This run uses the ASAP7 PDK with modified .lib files. The gates' delay, capacitance and power values were changed, so the results differ from those of the original ASAP7. The other PDK files (.lef, .gds, wire RC) are unchanged.

File: src/rtl/pdm_pkg.sv
// Shared PDM constants and helpers for the sigma-delta modulator and the demodulator.
package pdm_pkg;

  localparam int PDM_DEFAULT_WIDTH = 8;

  function automatic int window_len(input int w);
    return 1 << w;
  endfunction

  function automatic int sat_max(input int w);
    return (1 << w) - 1;
  endfunction

endpackage

File: src/rtl/pdm_demodulator_sync_2ff.sv
// Two-flop synchronizer for an asynchronous PDM source; built only when PDM_DEMOD_SYNC_EN is defined.
`ifdef PDM_DEMOD_SYNC_EN
module sync_2ff (
  input  logic clk,
  input  logic reset_n,
  input  logic d,
  output logic q
);

  logic meta;

  always_ff @(posedge clk or negedge reset_n) begin
    if (!reset_n) begin
      meta <= 1'b0;
      q    <= 1'b0;
    end else begin
      meta <= d;
      q    <= meta;
    end
  end

endmodule
`endif

File: src/rtl/pdm_demodulator.sv
// Boxcar PDM demodulator: counts ones over 2^WIDTH enabled samples and strobes the saturated total.
// Optional input synchronizer selected by the PDM_DEMOD_SYNC_EN macro.
module pdm_demodulator
  import pdm_pkg::*;
#(
  parameter int WIDTH = PDM_DEFAULT_WIDTH
) (
  input  logic             clk,
  input  logic             reset_n,
  input  logic             enable,
  input  logic             pdm_in,
  output logic [WIDTH-1:0] value,
  output logic             valid,
  output logic             saturated
);

  localparam logic [WIDTH:0]   WIN_LEN   = (WIDTH+1)'(window_len(WIDTH));
  localparam logic [WIDTH-1:0] SAT_MAX   = WIDTH'(sat_max(WIDTH));
  localparam logic [WIDTH-1:0] WCNT_LAST = SAT_MAX;

  logic             sample;
  logic [WIDTH-1:0] wcnt;
  logic [WIDTH:0]   ocnt;
  logic [WIDTH:0]   total;

  function automatic logic [WIDTH-1:0] sat_value(input logic [WIDTH:0] t);
    if (t == WIN_LEN) return SAT_MAX;
    return t[WIDTH-1:0];
  endfunction

`ifdef PDM_DEMOD_SYNC_EN
  sync_2ff u_sync (
    .clk     (clk),
    .reset_n (reset_n),
    .d       (pdm_in),
    .q       (sample)
  );
`else
  assign sample = pdm_in;
`endif

  // ocnt is bounded by the window length, so WIDTH+1 bits never wrap
  assign total = ocnt + {{WIDTH{1'b0}}, sample};

  always_ff @(posedge clk or negedge reset_n) begin
    if (!reset_n) begin
      wcnt      <= '0;
      ocnt      <= '0;
      value     <= '0;
      valid     <= 1'b0;
      saturated <= 1'b0;
    end else if (!enable) begin
      wcnt  <= '0;
      ocnt  <= '0;
      valid <= 1'b0;
    end else if (wcnt == WCNT_LAST) begin
      value     <= sat_value(total);
      saturated <= (total == WIN_LEN);
      valid     <= 1'b1;
      wcnt      <= '0;
      ocnt      <= '0;
    end else begin
      ocnt  <= total;
      wcnt  <= wcnt + WIDTH'(1);
      valid <= 1'b0;
    end
  end

endmodule
File: config.mk
export PLATFORM = asap7
export DESIGN_NAME = pdm_demodulator
export DESIGN_NICKNAME = d
export VERILOG_FILES = /design/src/rtl/pdm_pkg.sv /design/src/rtl/pdm_demodulator_sync_2ff.sv /design/src/rtl/pdm_demodulator.sv
export SDC_FILE = /design/constraint.sdc
export NUM_CORES = 1
export LEC_CHECK = 0
export BUFFER_PORTS_ARGS = -buffer_cell BUFx4_ASAP7_75t_R
export CELL_PAD_IN_SITES_DETAIL_PLACEMENT = 0
export CELL_PAD_IN_SITES_GLOBAL_PLACEMENT = 1
export CORE_MARGIN = 1
export CORE_UTILIZATION = 45
export CORNER = WC
export CTS_CLUSTER_DIAMETER = 5
export DETAILED_ROUTE_END_ITERATION = 6
export PLACE_DENSITY = 0.88
export REMOVE_ABC_BUFFERS = 1
export SYNTH_ARGS = -nofsm -noshare
export SYNTH_HDL_FRONTEND = slang
export SYNTH_HIERARCHICAL = 1
export SYNTH_MINIMUM_KEEP_SIZE = 0
export SYNTH_SLANG_ARGS = --single-unit
export WC_NLDM_LIB_FILES = /design/modified/asap7sc7p5t_AO_RVT_SS_nldm_211120.lib /design/modified/asap7sc7p5t_INVBUF_RVT_SS_nldm_220122.lib /design/modified/asap7sc7p5t_OA_RVT_SS_nldm_211120.lib /design/modified/asap7sc7p5t_SIMPLE_RVT_SS_nldm_211120.lib /design/modified/asap7sc7p5t_SEQ_RVT_SS_nldm_220123.lib
File: constraint.sdc
# times in ps, capacitances in fF
create_clock -name clk -period 970 [get_ports clk]
set_clock_uncertainty 5 [all_clocks]
set_input_delay 145.5 -clock clk [delete_from_list [all_inputs] [get_ports clk]]
set_output_delay 145.5 -clock clk [all_outputs]
set_load 0.5 [all_outputs]
File: asap7_excerpts/config.mk
# Some lines of asap7/config.mk
# A value set with ?= is a default, which the design's own settings replace.
export DONT_USE_CELLS          = *x1p*_ASAP7* *xp*_ASAP7*
export DONT_USE_CELLS          += SDF* ICG*
export IO_PLACER_H             ?= M4
export IO_PLACER_V             ?= M5
export MIN_ROUTING_LAYER       ?= M2
export MIN_CLK_ROUTING_LAYER   ?= M4
export MAX_ROUTING_LAYER       ?= M7
File: asap7_excerpts/tech.lef
# Some lines of asap7/lef/asap7_tech_1x_201209.lef
LAYER M2
  TYPE ROUTING ;
  DIRECTION HORIZONTAL ;
  WIDTH 0.018 ;
  PITCH 0.045 0.036 ;
END M2
LAYER M3
  TYPE ROUTING ;
  DIRECTION VERTICAL ;
  PITCH 0.036 ;
  WIDTH 0.018 ;
END M3
LAYER M4
  TYPE ROUTING ;
  DIRECTION HORIZONTAL ;
  PITCH 0.048 ;
  WIDTH 0.024 ;
END M4
LAYER M5
  TYPE ROUTING ;
  DIRECTION VERTICAL ;
  PITCH 0.048 ;
  WIDTH 0.024 ;
END M5
LAYER M6
  TYPE ROUTING ;
  DIRECTION HORIZONTAL ;
  PITCH 0.064 ;
  WIDTH 0.032 ;
END M6
LAYER M7
  TYPE ROUTING ;
  DIRECTION VERTICAL ;
  PITCH 0.064 ;
  WIDTH 0.032 ;
  TYPE ROUTING ;
  DIRECTION VERTICAL ;
END M7
# Some lines of asap7/lef/asap7sc7p5t_28_R_1x_220121a.lef
SITE asap7sc7p5t
  CLASS CORE ;
  SIZE 0.054 BY 0.270 ;
END asap7sc7p5t
File: asap7_excerpts/setRC.tcl
# Some lines of asap7/setRC.tcl
# kohm/um and fF/um, for estimates until the routed wires are extracted.
set_layer_rc -layer M2 -resistance 4.62311E-02 -capacitance 1.84542E-01
set_layer_rc -layer M3 -resistance 3.63251E-02 -capacitance 1.53955E-01
set_layer_rc -layer M4 -resistance 2.03083E-02 -capacitance 1.89434E-01
set_layer_rc -layer M5 -resistance 1.93005E-02 -capacitance 1.71593E-01
set_layer_rc -layer M6 -resistance 1.18619E-02 -capacitance 1.76146E-01
set_layer_rc -layer M7 -resistance 1.25311E-02 -capacitance 1.47030E-01
set_wire_rc -signal -resistance 3.23151E-02 -capacitance 1.73323E-01
set_wire_rc -clock -resistance 5.13971E-02 -capacitance 1.44549E-01
File: asap7_excerpts/modified/cells.lib
/* modified .lib (not the original values) */
/* Excerpt of the modified library that the flow read. It holds, for a selection of cell families,
   the type with the most total area after synthesis (run 1). Some cells of the worst setup path
   after synthesis (run 1) are included. Delay tables are given for some arcs of that path, cut to
   the rows and columns near its slews and loads. Further tables are examples, with their first few
   index points only. Units and nominal conditions, the same in each file, are given once.
   Everything else is left out. */
/* /design/modified/asap7sc7p5t_AO_RVT_SS_nldm_211120.lib (modified) */
library (asap7sc7p5t_AO_RVT_SS_nldm_211120) {
  delay_model : table_lookup;
  capacitive_load_unit (1,ff);
  leakage_power_unit : "1pW";
  time_unit : "1ps";
  voltage_unit : "1V";
  nom_voltage : 0.63;
  lu_table_template (delay_template_7x7_x1) {
    variable_1 : input_net_transition;
    variable_2 : total_output_net_capacitance;
  }
  cell (AOI21x1_ASAP7_75t_R) {
    area : 0.11664;
    leakage_power () {
      value : 2062;
    }
    pin (Y) {
      direction : output;
      function : "(!A1 * !B) + (!A2 * !B)";
      timing () {
        related_pin : "A1";
        timing_sense : negative_unate;
        timing_type : combinational;
        cell_rise (delay_template_7x7_x1) {
          index_1 ("5, 10, 20");
          index_2 ("0.36, 0.72, 1.44");
          values ( \
            "12.2854, 14.7928, 19.6205", \
            "13.4981, 16.0237, 20.9213", \
            "15.7931, 18.442, 23.3654" \
          );
        }
      }
    }
    pin (A1) {
      direction : input;
      capacitance : 0.720615;
      rise_capacitance : 0.714567;
      fall_capacitance : 0.720615;
    }
    pin (A2) {
      direction : input;
      capacitance : 0.619746;
      rise_capacitance : 0.619746;
      fall_capacitance : 0.618172;
    }
    pin (B) {
      direction : input;
      capacitance : 0.746445;
      rise_capacitance : 0.746445;
      fall_capacitance : 0.744968;
    }
  }
}
/* /design/modified/asap7sc7p5t_INVBUF_RVT_SS_nldm_220122.lib (modified) */
library (asap7sc7p5t_INVBUF_RVT_SS_nldm_211120) {
  lu_table_template (delay_template_7x7_x1) {
    variable_1 : input_net_transition;
    variable_2 : total_output_net_capacitance;
  }
  cell (BUFx2_ASAP7_75t_R) {
    area : 0.0729;
    leakage_power () {
      value : 1471;
    }
    pin (Y) {
      direction : output;
      function : "A";
      timing () {
        related_pin : "A";
        timing_sense : positive_unate;
        timing_type : combinational;
        cell_rise (delay_template_7x7_x1) {
          index_1 ("5, 10");
          index_2 ("1.44, 2.88");
          values ( \
            "20.746, 25.2491", \
            "22.3586, 26.8818" \
          );
        }
      }
    }
    pin (A) {
      direction : input;
      capacitance : 0.51663;
      rise_capacitance : 0.51663;
      fall_capacitance : 0.516502;
    }
  }
  cell (INVx1_ASAP7_75t_R) {
    area : 0.04374;
    leakage_power () {
      value : 813.232;
    }
    pin (Y) {
      direction : output;
      function : "!A";
      timing () {
        related_pin : "A";
        timing_sense : negative_unate;
        timing_type : combinational;
        cell_fall (delay_template_7x7_x1) {
          index_1 ("5, 10, 20");
          index_2 ("2.88, 5.76");
          values ( \
            "16.3768, 28.6181", \
            "18.05, 30.28", \
            "21.3477, 33.633" \
          );
        }
      }
    }
    pin (A) {
      direction : input;
      capacitance : 0.520889;
      rise_capacitance : 0.520889;
      fall_capacitance : 0.520301;
    }
  }
}
/* /design/modified/asap7sc7p5t_OA_RVT_SS_nldm_211120.lib (modified) */
library (asap7sc7p5t_OA_RVT_SS_nldm_211120) {
  lu_table_template (delay_template_7x7_x1) {
    variable_1 : input_net_transition;
    variable_2 : total_output_net_capacitance;
  }
  cell (OA21x2_ASAP7_75t_R) {
    area : 0.10206;
    leakage_power () {
      value : 2720.29;
    }
    pin (Y) {
      direction : output;
      function : "(A1 * B) + (A2 * B)";
      timing () {
        related_pin : "A1";
        timing_sense : positive_unate;
        timing_type : combinational;
        cell_rise (delay_template_7x7_x1) {
          index_1 ("40, 80, 160");
          index_2 ("1.44, 2.88, 5.76");
          values ( \
            "42.9738, 48.9088, 59.2711", \
            "53.6782, 59.7286, 70.2559", \
            "68.5854, 74.9167, 85.4803" \
          );
        }
      }
    }
    pin (A1) {
      direction : input;
      capacitance : 0.466835;
      rise_capacitance : 0.462581;
      fall_capacitance : 0.466835;
    }
    pin (A2) {
      direction : input;
      capacitance : 0.494061;
      rise_capacitance : 0.494061;
      fall_capacitance : 0.493352;
    }
    pin (B) {
      direction : input;
      capacitance : 0.483763;
      rise_capacitance : 0.483763;
      fall_capacitance : 0.478248;
    }
  }
  cell (OAI21x1_ASAP7_75t_R) {
    area : 0.11664;
    pin (Y) {
      direction : output;
      function : "(!A1 * !A2) + (!B)";
      timing () {
        related_pin : "A2";
        timing_sense : negative_unate;
        timing_type : combinational;
        cell_rise (delay_template_7x7_x1) {
          index_1 ("10, 20, 40");
          index_2 ("2.88, 5.76");
          values ( \
            "31.1028, 49.9247", \
            "33.7009, 52.6191", \
            "39.0086, 57.828" \
          );
        }
      }
    }
    pin (A1) {
      direction : input;
      capacitance : 0.935698;
      rise_capacitance : 0.935698;
      fall_capacitance : 0.926817;
    }
    pin (A2) {
      direction : input;
      capacitance : 0.795674;
      rise_capacitance : 0.795674;
      fall_capacitance : 0.793974;
    }
    pin (B) {
      direction : input;
      capacitance : 1.06248;
      rise_capacitance : 1.06164;
      fall_capacitance : 1.06248;
    }
  }
}
/* /design/modified/asap7sc7p5t_SIMPLE_RVT_SS_nldm_211120.lib (modified) */
library (asap7sc7p5t_SIMPLE_RVT_SS_nldm_211120) {
  lu_table_template (delay_template_7x7_x1) {
    variable_1 : input_net_transition;
    variable_2 : total_output_net_capacitance;
  }
  power_lut_template (power_template_7x7_x1) {
    variable_1 : input_transition_time;
    variable_2 : total_output_net_capacitance;
  }
  cell (AND2x2_ASAP7_75t_R) {
    area : 0.08748;
    leakage_power () {
      value : 1919.69;
    }
    pin (Y) {
      direction : output;
      function : "(A * B)";
      timing () {
        related_pin : "A";
        timing_sense : positive_unate;
        timing_type : combinational;
        cell_rise (delay_template_7x7_x1) {
          index_1 ("5, 10");
          index_2 ("1.44, 2.88, 5.76");
          values ( \
            "20.9654, 25.1692, 32.5733", \
            "22.0219, 26.2236, 33.6329" \
          );
        }
      }
      internal_power () {
        related_pin : "B";
        rise_power (power_template_7x7_x1) {
          index_1 ("5, 10, 20");
          index_2 ("1.44, 2.88, 5.76");
          values ( \
            "0.12774, 0.133306, 0.138249", \
            "0.126178, 0.131375, 0.136453", \
            "0.122911, 0.127725, 0.13252" \
          );
        }
      }
    }
    pin (A) {
      direction : input;
      capacitance : 0.331147;
      rise_capacitance : 0.331147;
      fall_capacitance : 0.323494;
    }
    pin (B) {
      direction : input;
      capacitance : 0.362887;
      rise_capacitance : 0.362517;
      fall_capacitance : 0.362887;
    }
  }
  cell (NAND2x1_ASAP7_75t_R) {
    area : 0.08748;
    leakage_power () {
      value : 1387.06;
    }
    pin (Y) {
      direction : output;
      function : "(!A) + (!B)";
      timing () {
        related_pin : "A";
        timing_sense : negative_unate;
        timing_type : combinational;
        cell_rise (delay_template_7x7_x1) {
          index_1 ("5, 10, 20");
          index_2 ("0.72, 1.44, 2.88");
          values ( \
            "10.2654, 13.5204, 19.8933", \
            "11.393, 14.676, 21.0753", \
            "13.8191, 17.0821, 23.4817" \
          );
        }
      }
      internal_power () {
        related_pin : "B";
        rise_power (power_template_7x7_x1) {
          index_1 ("5, 10");
          index_2 ("0.72, 1.44, 2.88");
          values ( \
            "0.241541, 0.249096, 0.254592", \
            "0.231621, 0.241081, 0.247633" \
          );
        }
      }
    }
    pin (A) {
      direction : input;
      capacitance : 0.804662;
      rise_capacitance : 0.804662;
      fall_capacitance : 0.776405;
    }
    pin (B) {
      direction : input;
      capacitance : 0.804266;
      rise_capacitance : 0.804186;
      fall_capacitance : 0.804266;
    }
  }
  cell (NOR2x1_ASAP7_75t_R) {
    area : 0.08748;
    leakage_power () {
      value : 1122.6;
    }
    pin (Y) {
      direction : output;
      function : "(!A * !B)";
      timing () {
        related_pin : "A";
        timing_sense : negative_unate;
        timing_type : combinational;
        cell_rise (delay_template_7x7_x1) {
          index_1 ("5, 10");
          index_2 ("0.72, 1.44");
          values ( \
            "13.108, 17.4791", \
            "14.6422, 19.0457" \
          );
        }
      }
    }
    pin (A) {
      direction : input;
      capacitance : 0.893195;
      rise_capacitance : 0.867437;
      fall_capacitance : 0.893195;
    }
    pin (B) {
      direction : input;
      capacitance : 0.907871;
      rise_capacitance : 0.907871;
      fall_capacitance : 0.906234;
    }
  }
  cell (OR2x2_ASAP7_75t_R) {
    area : 0.08748;
    leakage_power () {
      value : 2156.09;
    }
    pin (Y) {
      direction : output;
      function : "(A) + (B)";
    }
    pin (A) {
      direction : input;
      capacitance : 0.482495;
      rise_capacitance : 0.473936;
      fall_capacitance : 0.482495;
    }
    pin (B) {
      direction : input;
      capacitance : 0.496557;
      rise_capacitance : 0.496557;
      fall_capacitance : 0.495531;
    }
  }
  cell (OR3x1_ASAP7_75t_R) {
    area : 0.08748;
    pin (Y) {
      direction : output;
      function : "(A) + (B) + (C)";
      timing () {
        related_pin : "A";
        timing_sense : positive_unate;
        timing_type : combinational;
        cell_fall (delay_template_7x7_x1) {
          index_1 ("40, 80");
          index_2 ("0.72, 1.44");
          values ( \
            "38.5286, 42.8663", \
            "45.968, 50.6713" \
          );
        }
      }
    }
    pin (A) {
      direction : input;
      capacitance : 0.560163;
      rise_capacitance : 0.560163;
      fall_capacitance : 0.559408;
    }
    pin (B) {
      direction : input;
      capacitance : 0.521121;
      rise_capacitance : 0.514395;
      fall_capacitance : 0.521121;
    }
    pin (C) {
      direction : input;
      capacitance : 0.521652;
      rise_capacitance : 0.51254;
      fall_capacitance : 0.521652;
    }
  }
  cell (TIEHIx1_ASAP7_75t_R) {
    area : 0.04374;
    leakage_power () {
      value : 0.959242;
    }
    pin (H) {
      direction : output;
      function : "1";
    }
  }
  cell (XOR2x2_ASAP7_75t_R) {
    area : 0.16038;
    leakage_power () {
      value : 3258.61;
    }
    pin (Y) {
      direction : output;
      function : "(A * !B) + (!A * B)";
      timing () {
        related_pin : "A";
        timing_sense : positive_unate;
        timing_type : combinational;
        when : "!B";
        cell_rise (delay_template_7x7_x1) {
          index_1 ("5, 10");
          index_2 ("1.44, 2.88");
          values ( \
            "23.6495, 28.0208", \
            "24.6923, 29.0542" \
          );
        }
      }
    }
    pin (A) {
      direction : input;
      capacitance : 0.584606;
      rise_capacitance : 0.54062;
      fall_capacitance : 0.584606;
    }
    pin (B) {
      direction : input;
      capacitance : 0.621798;
      rise_capacitance : 0.621798;
      fall_capacitance : 0.616275;
    }
  }
}
/* /design/modified/asap7sc7p5t_SEQ_RVT_SS_nldm_220123.lib (modified) */
library (asap7sc7p5t_SEQ_RVT_SS_nldm_220123) {
  lu_table_template (delay_template_7x7) {
    variable_1 : input_net_transition;
    variable_2 : total_output_net_capacitance;
  }
  power_lut_template (passive_power_template_7x1) {
    variable_1 : input_transition_time;
  }
  cell (DFFASRHQNx1_ASAP7_75t_R) {
    area : 0.37908;
    leakage_power () {
      value : 5245.75;
    }
    pin (QN) {
      direction : output;
      function : "IQN";
      timing () {
        related_pin : "CLK";
        timing_sense : non_unate;
        timing_type : rising_edge;
        cell_rise (delay_template_7x7) {
          index_1 ("5, 10, 20");
          index_2 ("0.72, 1.44, 2.88");
          values ( \
            "54.296, 60.1502, 69.8576", \
            "55.6222, 61.487, 71.1916", \
            "58.2994, 64.1698, 73.8756" \
          );
        }
      }
    }
    pin (CLK) {
      direction : input;
      capacitance : 0.360205;
      rise_capacitance : 0.360205;
      fall_capacitance : 0.359719;
      internal_power () {
        when : "(!D * !RESETN * !SETN * !QN)";
        rise_power (passive_power_template_7x1) {
          index_1 ("5, 10");
          values ( \
            "0.229249, 0.227552" \
          );
        }
      }
    }
    pin (D) {
      direction : input;
      capacitance : 0.438083;
      rise_capacitance : 0.438083;
      fall_capacitance : 0.433005;
    }
    pin (RESETN) {
      direction : input;
      capacitance : 0.584341;
      rise_capacitance : 0.584341;
      fall_capacitance : 0.581885;
    }
    pin (SETN) {
      direction : input;
      capacitance : 0.85192;
      rise_capacitance : 0.85192;
      fall_capacitance : 0.851497;
    }
    ff (IQN,IQNN) {
      clear : "!SETN";
      clocked_on : "CLK";
      next_state : "!D";
      preset : "!RESETN";
    }
  }
}
The following results are with the modified .lib, not the original.
# Word-level counts from Yosys, hierarchy flattened
# Index checks and enable logic that the tools add are counted.
[classes]
n_addsub = 2
n_eq_ne = 2
muxes = 11
n_reduce_logical = 1
[op_table]
columns = ["cell", "n"]
rows = [
  ["two-way mux 8 bit", 4],
  ["two-way mux 9 bit", 2],
  ["adder 9 x 1 -> 9 bit", 1],
  ["== test 9 bit, second input constant", 1],
  ["adder 8 x 1 -> 8 bit, second input constant", 1],
  ["== test 8 bit, second input constant", 1],
  ["two-way mux 1 bit", 5],
  ["AND reduction 2 bit", 1],
]
[word_totals]
regBits = 27
input_bits = 4
output_inout_bits = 10
elab_cells = 21

# Longest topological paths before layout
# Gate-level depths: netlist (run 1).
[logic_depth]
word_depth = 6
ltp_mapped = 7
mapped_depth_nobuf = 5

# Worst setup path before layout (run 1)
# Ideal clock, no wire load.
[synth_timing]
kind = "input-to-reg"
start = "input pdm_in"
end = "register value[0]"
setup_time_ps = 24.8
t_arrival_ps = 329.1
required_time_ps = 940.2
slack_ps = 611.1
cell_stages = 5
n_path_buf = 0
cell_sequence = "INVx1 -> OR3x1 -> OR2x2 -> OAI21x1 -> OA21x2"
[synth_via]
elab_chain_len = 6
[synth_rtl]
columns = ["element", "line_no", "rtl"]
rows = [
  ["start, declared", "pdm_demodulator.sv:11", "input logic pdm_in,"],
  ["adder 9 x 1 -> 9 bit (*)", "pdm_demodulator.sv:43", "assign total = ocnt + {{WIDTH{1'b0}}, sample};"],
  ["== test 9 bit", "pdm_demodulator.sv:27", "if (t == WIN_LEN) return SAT_MAX;"],
  ["two-way mux 1 bit", "pdm_demodulator.sv:27", ""],
  ["two-way mux 1 bit", "pdm_demodulator.sv:56", "end else if (wcnt == WCNT_LAST) begin"],
  ["two-way mux 1 bit", "pdm_demodulator.sv:52", "end else if (!enable) begin"],
  ["two-way mux 8 bit (*)", "pdm_demodulator.sv:28", "return t[WIDTH-1:0];"],
  ["end signal, assigned", "pdm_demodulator.sv:57", "value <= sat_value(total);"],
  ["end, declared", "pdm_demodulator.sv:12", "output logic [WIDTH-1:0] value,"],
]
# Every way passes the cells marked *; elsewhere a longest branch is shown, timed or not. The select of a mux whose other input is x is not followed.
# A chain may end at the register's enable or synchronous reset.

# Worst setup path in the final report (run 1)
[layout_timing]
start = "register wcnt[0]"
end = "register value[0]"
[layout_via]
elab_chain_len = 2
[layout_rtl]
columns = ["element", "line_no", "rtl"]
rows = [
  ["start, declared", "pdm_demodulator.sv:22", "logic [WIDTH-1:0] wcnt;"],
  ["start signal, assigned", "pdm_demodulator.sv:64", "wcnt <= wcnt + WIDTH'(1);"],
  ["== test 8 bit", "pdm_demodulator.sv:56", ""],
  ["AND reduction 2 bit (no source line)", "-", ""],
]
# No other way between the ends.

# Use of the excerpt's cells after synthesis (run 1)
[synth_cell_usage]
columns = ["cell", "n", "area_um2"]
rows = [
  ["DFFASRHQNx1", 27, 10.235],
  ["NAND2x1", 14, 1.225],
  ["AND2x2", 12, 1.050],
  ["OA21x2", 10, 1.021],
  ["OR2x2", 11, 0.962],
  ["XOR2x2", 6, 0.962],
  ["OR3x1", 8, 0.700],
  ["INVx1", 15, 0.656],
  ["BUFx2", 6, 0.437],
  ["OAI21x1", 3, 0.350],
  ["AOI21x1", 1, 0.117],
  ["NOR2x1", 1, 0.087],
  ["TIEHIx1", 1, 0.044],
  ["other types (6)", 17, 2.070],
  ["total", 132, 19.916],
]

# Cell delays on the worst setup path before layout (run 1)
# Ideal clock, no wire load.
[synth_launch]
kind = "input-to-reg"
port_arrival_ps = 145.5
[synth_arcs]
columns = ["cell", "pins", "edge_in_out", "input_slew_ps", "load_fF", "arc_delay_ps"]
rows = [
  ["INVx1", "A -> Y", "rise -> fall", 0.0, 4.98, 23.6],
  ["OR3x1", "A -> Y", "fall -> fall", 45.3, 1.11, 41.9],
  ["OR2x2", "B -> Y", "fall -> fall", 18.3, 1.33, 30.0],
  ["OAI21x1", "A2 -> Y", "fall -> rise", 13.6, 4.19, 40.6],
  ["OA21x2", "A1 -> Y", "rise -> rise", 72.5, 0.44, 47.5],
]
[synth_path_end]
t_arrival_ps = 329.1
required_time_ps = 940.2
slack_ps = 611.1

The following results are with the modified .lib, not the original.
==> reports/qor.txt, run 1 <==
post-synthesis cell area = 19.9 sq um
Max Slew Vio Count = 0
fillers = 232
Setup TNS = 0 ps
Setup Fix Bufs, Post-CTS = 0
switch share = 0.254
outcome = finished, final reports clean
FF+latch count, synth = 27
WS Path Type = flip-flop to flip-flop
H-tree depth = 1
hold_buf cts = 0
Final Cycle Share = 0.410
Die W = 8.65 um
most frequent cells in the layout = DFFASRHQNx1 (27), TIEHIx1 (27), INVx1 (15), NAND2x1 (14), BUFx4 (13)
wire length on M3 = 132 um
post-CTS sizing = 0
vias per inst = 5.28
Power Density = 1520 nW/um^2
r2r setup slk = 573 ps
Layout Nets = 172
vias in the first global route = 1067
Clock Power Share = 0.282
max_slew headroom = 0.479
initial core utilization = 0.467
clock sinks = 27
library cells used by synthesis = 19
Leakage = 253 nW
Detailed Route Iter0 Violations = 4
sequential-to-total area share from yosys stat = 0.514
RSZ-0062 raised after global routing = false
via count = 1135
Int Pwr = 0.0261 mW
Worst-path clk slew = 48 ps
M4 WL = 17 um
Flop pwr share = 0.581
ratio of cells with drive above 1 in the final layout = 0.353
CTS tree = built
grt ovf = 0
row count = 24
Detail Placement HPWL = 200 um
fin worst setup slack = 573 ps
wire length on M2 = 109 um
largest net degree at the start of global routing = 28
Die H = 8.65 um
Max Cap Viol = 0
final hold violation count = 0
Arr. time, crit path = 449 ps
Post-Syn Instances = 132
Placed Instances = 211
top layer in use = M5
Area growth syn-to-layout = 16.6%
global-route wire length before repair = 462 um
post-route minimum period = 397 ps
f_max = 2.52 GHz
Tot GR Track Use = 0.0473
DR WL/cell = 1.23 um
VDD IR max = 428 uV
Max Fanout on Critical Path = 18
port bufs = 13
Mapped Avg Cell Area = 0.151 sq um
IO Pins = 14
CP Capture Type = flip-flop
final wirelength = 264 um
CP startpoint kind = flip-flop
Placer Congestion = 0.478
Min-Delay Path Class = flip-flop to flip-flop
maximum clock path buffer count = 2
Final setup viols = 0
Root Buffer = BUFx2
Antenna diodes = 0
Place WS = 563 ps
DR DRC count = 0
synth warn = 32
Power, Total = 0.0353 mW
power share of the combinational group = 0.137
Worst Path Required = 1022 ps
sw power = 0.00898 mW
drt first pass iters = 2
CTS buffer count = 3
measured slew at the worst slew-check pin = 167 ps
Layout Cells excl Fill = 215
Routed Antenna Nets = 0
die area = 74.9 sq um
clock latency reported for the late side of the worst-skew pair = 59 ps
total core area = 42.7 sq um
## cell families (layout without fill, tap and decap cells)
kind of cell / after synthesis / in the layout / share of synthesized area
simple gates: 58 / 58 / 0.261
flops: 27 / 27 / 0.514
buf+inv: 23 / 32 / 0.0754
compound gates: 14 / 14 / 0.0747
xor+xnor: 9 / 9 / 0.0725
other cells: 1 / 27 / 0.00220
## power groups by stage
| stage | sequential [mW] | combinational [mW] | clock (mW) |
|---|---|---|---|
| floorplan | 0.0210 | 0.00318 | 0 |
| global placement | 0.0211 | 0.00479 | 0 |
| detailed placement | 0.0211 | 0.00483 | 0 |
| CTS | 0.0205 | 0.00484 | 0.0103 |
| global route | 0.0206 | 0.00517 | 0.0111 |
| finish | 0.0205 | 0.00484 | 0.00997 |
## sequential cells by signal, summed over array words and instances, names as in the netlist
| name | count |
|---|---|
| wcnt | 8 |
| value | 8 |
| valid | 1 |
| saturated | 1 |
| ocnt | 9 |
## per-layer routing
metal | up-vias | GRT usage
M3 | 46 | 0.0952
M1 | 457 | -
M6 | 0 | 0
M2 | 625 | 0.111
M7 | - | 0
M5 | 0 | 0.0131
M4 | 7 | 0.0109
## layout make-up
class                   count  area [sq um]  share of cell area
clock buffers               4         0.292              0.0126
repair buffers             13          1.33              0.0571
inverters                  15         0.656              0.0282
flip-flops and latches     27          10.2               0.441
tie cells                  27          1.18              0.0508
well taps                  48          1.40              0.0603
multi-input cells          81          8.14               0.350
## Yosys cell counts
master	number	area, sq um
DFFASRHQNx1	27	10.2
INVx1	15	0.656
NAND2x1	14	1.22
AND2x2	12	1.05
OR2x2	11	0.962
OA21x2	10	1.02
OR3x1	8	0.700
BUFx2	6	0.437
XOR2x2	6	0.962
AND3x1	5	0.437
OR4x1	5	0.510
OAI21x1	3	0.350
XNOR2x2	3	0.481
AND5x1	2	0.233
AOI21x1	1	0.117
BUFx12f	1	0.262
BUFx6f	1	0.146
NOR2x1	1	0.0875
TIEHIx1	1	0.0437
## critical path, stage by stage (launching register included)
cell and delay (ps):
DFFASRHQNx1 88, OR4x1 66, OR4x1 60, OR3x1 91
OR2x2 46, OA21x2 36
## per-stage QoR
stage	cell area [sq um]	utilization	hold WS, ps
finish	23.2	0.544	63.6
global route	23.2	0.544	64.1
CTS	23.2	0.544	63.6
detailed placement	22.9	0.537	64.9
global placement	22.9	0.537	63.1
floorplan	20.2	-	60.2
## worst paths after layout
kind | start | end | depth (start not counted)
max | wcnt[0] | value[0] | 5
min | wcnt[3] | wcnt[3] | 2
max reg2reg | wcnt[0] | value[0] | 5
min reg2reg | wcnt[3] | wcnt[3] | 2
max in group asynchronous | reset_n | wcnt[3] | 1
min in group asynchronous | reset_n | value[1] | 1
(Power assumes the default switching activity.)
==> run 2: changes to the inputs <==
- ABC_AREA: default -> 1
- CORE_UTILIZATION: 45 -> 43
- PLACE_DENSITY: 0.88 -> 0.89
- clock period: 970 -> 330 ps (I/O delays scaled with it)
The following results are with the modified .lib, not the original.
==> run 2 against run 1 <==
Compared with the run above: register-to-register slack got worse by 540 ps; cell count rose by 25%; worst setup slack worse by 540 ps; non-clock buffer count rose by 3; flip-flop and latch count is the same; routed wire length up 15%; final area up 19%; die area is 18% higher; clock power grew to 3.2 times the previous value.
==> reports/qor.txt, run 2 <==
vias per inst = 4.98 (was 5.28)
Multi-input gate area = 10.8 sq um (was 8.14 sq um)
Max Slew Vio Count = 0 (unchanged)
most frequent cells in the layout = NAND2x1 (42), INVx1 (35), DFFASRHQNx1 (27), TIEHIx1 (27), BUFx4 (13) (was DFFASRHQNx1 (27), TIEHIx1 (27), INVx1 (15), NAND2x1 (14), BUFx4 (13))
Biggest register = ocnt (unchanged)
Setup TNS = 0 ps (unchanged)
FF+latch count, synth = 27 (unchanged)
CP startpoint kind = flip-flop (unchanged)
drt first pass iters = 2 (unchanged)
final wirelength = 304 um (was 264 um)
Placer Congestion = 0.528 (was 0.478)
sw power = 0.0319 mW (was 0.00898 mW)
Area growth syn-to-layout = 17.3% (was 16.6%)
Routed Antenna Nets = 0 (unchanged)
XOR/XNOR Fraction of Synth Area = 0.0416 (was 0.0725)
CP Capture Type = flip-flop (unchanged)
Mapped Avg Cell Area = 0.134 sq um (was 0.151 sq um)
total core area = 53.5 sq um (was 42.7 sq um)
HP Start = enable (was wcnt[3])
largest registers = ocnt: 9 flops, value: 8 flops, wcnt: 8 flops (unchanged)
Yosys top cell by area = DFFASRHQNx1 (unchanged)
Layout Nets = 220 (was 172)
r2r setup slk = 28 ps (was 573 ps)
f_max = 3.31 GHz (was 2.52 GHz)
largest net degree at the start of global routing = 28 (unchanged)
Power Density = 3900 nW/um^2 (was 1520 nW/um^2)
synth warn = 32 (unchanged)
Die W = 9.39 um (was 8.65 um)
Post-Syn Instances = 175 (was 132)
DR DRC count = 0 (unchanged)
Clock Power Share = 0.293 (was 0.282)
Worst Hold End = wcnt[1] (was wcnt[3])
Setup Fix Bufs, Post-CTS = 0 (unchanged)
post-synthesis simple-gate area fraction = 0.400 (was 0.261)
adder-cell share of the synthesized area = 0 (unchanged)
clock sinks = 27 (unchanged)
IO Pins = 14 (unchanged)
Critical R2R Capture = value[5] (was value[0])
global-route wire length before repair = 546 um (was 462 um)
Worst Path Required = 368 ps (was 1022 ps)
DR WL/cell = 1.13 um (was 1.23 um)
post-route minimum period = 302 ps (was 397 ps)
Flop pwr share = 0.519 (was 0.581)
Max Cap Viol = 0 (unchanged)
Tot GR Track Use = 0.0466 (was 0.0473)
grt ovf = 0 (unchanged)
Synth async-reset ratio = 1.00 (unchanged)
die area = 88.1 sq um (was 74.9 sq um)
VDD IR max = 1400 uV (was 428 uV)
fillers = 288 (was 232)
H-tree depth = 1 (unchanged)
RSZ-0062 raised after global routing = false (unchanged)
initial core utilization = 0.438 (was 0.467)
power share of the combinational group = 0.188 (was 0.137)
sequential-to-total area share from yosys stat = 0.436 (was 0.514)
Worst-path clk slew = 54 ps (was 48 ps)
worst r2r src = wcnt[0] (unchanged)
row count = 27 (was 24)
main area contributors after synthesis = DFFASRHQNx1 (44%), NAND2x1 (16%), NAND2x2 (6.8%), INVx1 (6.5%), NAND3x1 (3.4%) (was DFFASRHQNx1 (51%), NAND2x1 (6.1%), AND2x2 (5.3%), OA21x2 (5.1%), OR2x2 (4.8%))
post-CTS sizing = 0 (unchanged)
hold path depth = 2 (unchanged)
Antenna diodes = 0 (unchanged)
complex-gate fraction of the synthesized area = 0.0186 (was 0.0747)
ys flop type = DFFASRHQNx1 (unchanged)
Leakage = 290 nW (was 253 nW)
max_slew headroom = 0.778 (was 0.479)
Final setup viols = 0 (unchanged)
Detailed Route Iter0 Violations = 14 (was 4)
most common cell in the netlist = NAND2x1 (was DFFASRHQNx1)
maximum clock path buffer count = 2 (unchanged)
register area = 10.2 sq um (unchanged)
area share of the largest cell type after synthesis = 0.436 (was 0.514)
max FFs per register = 9 (unchanged)
Final Cycle Share = 0.916 (was 0.410)
Worst Reg-to-Reg Cells = 8 (was 5)
final hold violation count = 0 (unchanged)
Min-Delay Path Class = input port to flip-flop (was flip-flop to flip-flop)
ratio of cells with drive above 1 in the final layout = 0.247 (was 0.353)
library cells used by synthesis = 23 (was 19)
CTS buffer count = 3 (unchanged)
clock latency reported for the late side of the worst-skew pair = 62 ps (was 59 ps)
most common cell after layout, fill and taps aside = NAND2x1
Post-synth top cells = NAND2x1 (42), INVx1 (35), DFFASRHQNx1 (27) (was DFFASRHQNx1 (27), INVx1 (15), NAND2x1 (14))
Int Pwr = 0.0753 mW (was 0.0261 mW)
Max Fanout on Critical Path = 10 (was 18)
Arr. time, crit path = 340 ps (was 449 ps)
measured slew at the worst slew-check pin = 71.0 ps (was 167 ps)
largest family of logic cells by synthesized area = simple AND/OR/NAND/NOR gates (unchanged)
switch share = 0.297 (was 0.254)
Power, Total = 0.108 mW (was 0.0353 mW)
post-synthesis cell area = 23.5 sq um (was 19.9 sq um)
port bufs = 13 (unchanged)
CTS tree = built (unchanged)
via count = 1339 (was 1135)
Detail Placement HPWL = 237 um (was 200 um)
Die H = 9.39 um (was 8.65 um)
hold_buf cts = 1 (was 0)
Root Buffer = BUFx2 (unchanged)
vias in the first global route = 1316 (was 1067)
WS Path Type = flip-flop to flip-flop (unchanged)
outcome = finished, final reports clean (unchanged)
Final Util = 0.514 (was 0.544)
## run 2: changes by cell type after synthesis, moves of 4 or more
cell,delta
NAND2x2,+11
NAND3x1,+5
INVx1,+20
OR2x2,-11
OR4x1,-5
AND2x2,-5
NOR2x1,+7
XOR2x2,-4
NAND2x1,+28
OA21x2,-10
INVx2,+6
## run 2: per-stage QoR
stage	instances	area, sq um	worst slack, ps	hold WS (ps)
floorplan	195	24.1	19.9	24.2
global placement	264	27.2	38.2	62.4
detailed placement	264	27.2	38.8	62.1
CTS	269	27.5	30.4	8.41
global route	269	27.5	16.0	6.32
finish	269	27.5	27.8	10.4
## run 2: power by group through the flow
| stage | clock network (mW) | logic, mW | registers (mW) |
|---|---|---|---|
| finish | 0.0315 | 0.0202 | 0.0558 |
| global route | 0.0343 | 0.0216 | 0.0560 |
| CTS | 0.0324 | 0.0203 | 0.0559 |
| detailed placement | 0 | 0.0201 | 0.0576 |
| global placement | 0 | 0.0200 | 0.0575 |
| floorplan | 0 | 0.0144 | 0.0574 |
## run 2: layout make-up
cell class	count	share of cell area
Multi-Input combinational cell	100	0.392
Sequential cell	27	0.372
Inverter	41	0.0683
Tap cell	54	0.0572
Timing Repair Buffer	16	0.0566
Tie cell	27	0.0429
Clock buffer	3	0.00794
Clock inverter	1	0.00318
## run 2: critical path, cell delays in order, from the launching register on
cell and delay (ps):
DFFASRHQNx1 83, NOR2x1 26, AND3x1 40, AND3x4 34, NAND3x2 13, NOR2x2 16
BUFx3 37, NAND2x1 17, NAND2x2 10
## run 2: how the worst max path moves through the flow
| stage | cells after the start | slack, ps | end | startpoint |
|---|---|---|---|---|
| after CTS | 8 | 30 | value[5] | wcnt[0] |
| after global placement | 8 | 38 | value[5] | wcnt[0] |
| after floorplan | 8 | 20 | saturated | wcnt[0] |
| after global routing | 8 | 16 | value[4] | wcnt[0] |
| final | 8 | 28 | value[5] | wcnt[0] |
| after detailed placement | 8 | 39 | value[5] | wcnt[0] |
## run 2: kinds of logic (layout without fill, tap and decap cells)
group           after synthesis  after routing
simple gates                 90             90
buf+inv                      47             61
flops                        27             27
xor+xnor                      6              6
compound gates                4              4
other cells                   1             27
## run 2: layer usage
| metal | up-vias | wire [um] | global-route usage |
|---|---|---|---|
| M5 | 0 | 12 | 0.0190 |
| M7 | - | 0 | 0 |
| M2 | 747 | 133 | 0.110 |
| M3 | 30 | 143 | 0.0900 |
| M6 | 0 | 0 | 0 |
| M1 | 551 | - | - |
| M4 | 11 | 14 | 0.00932 |
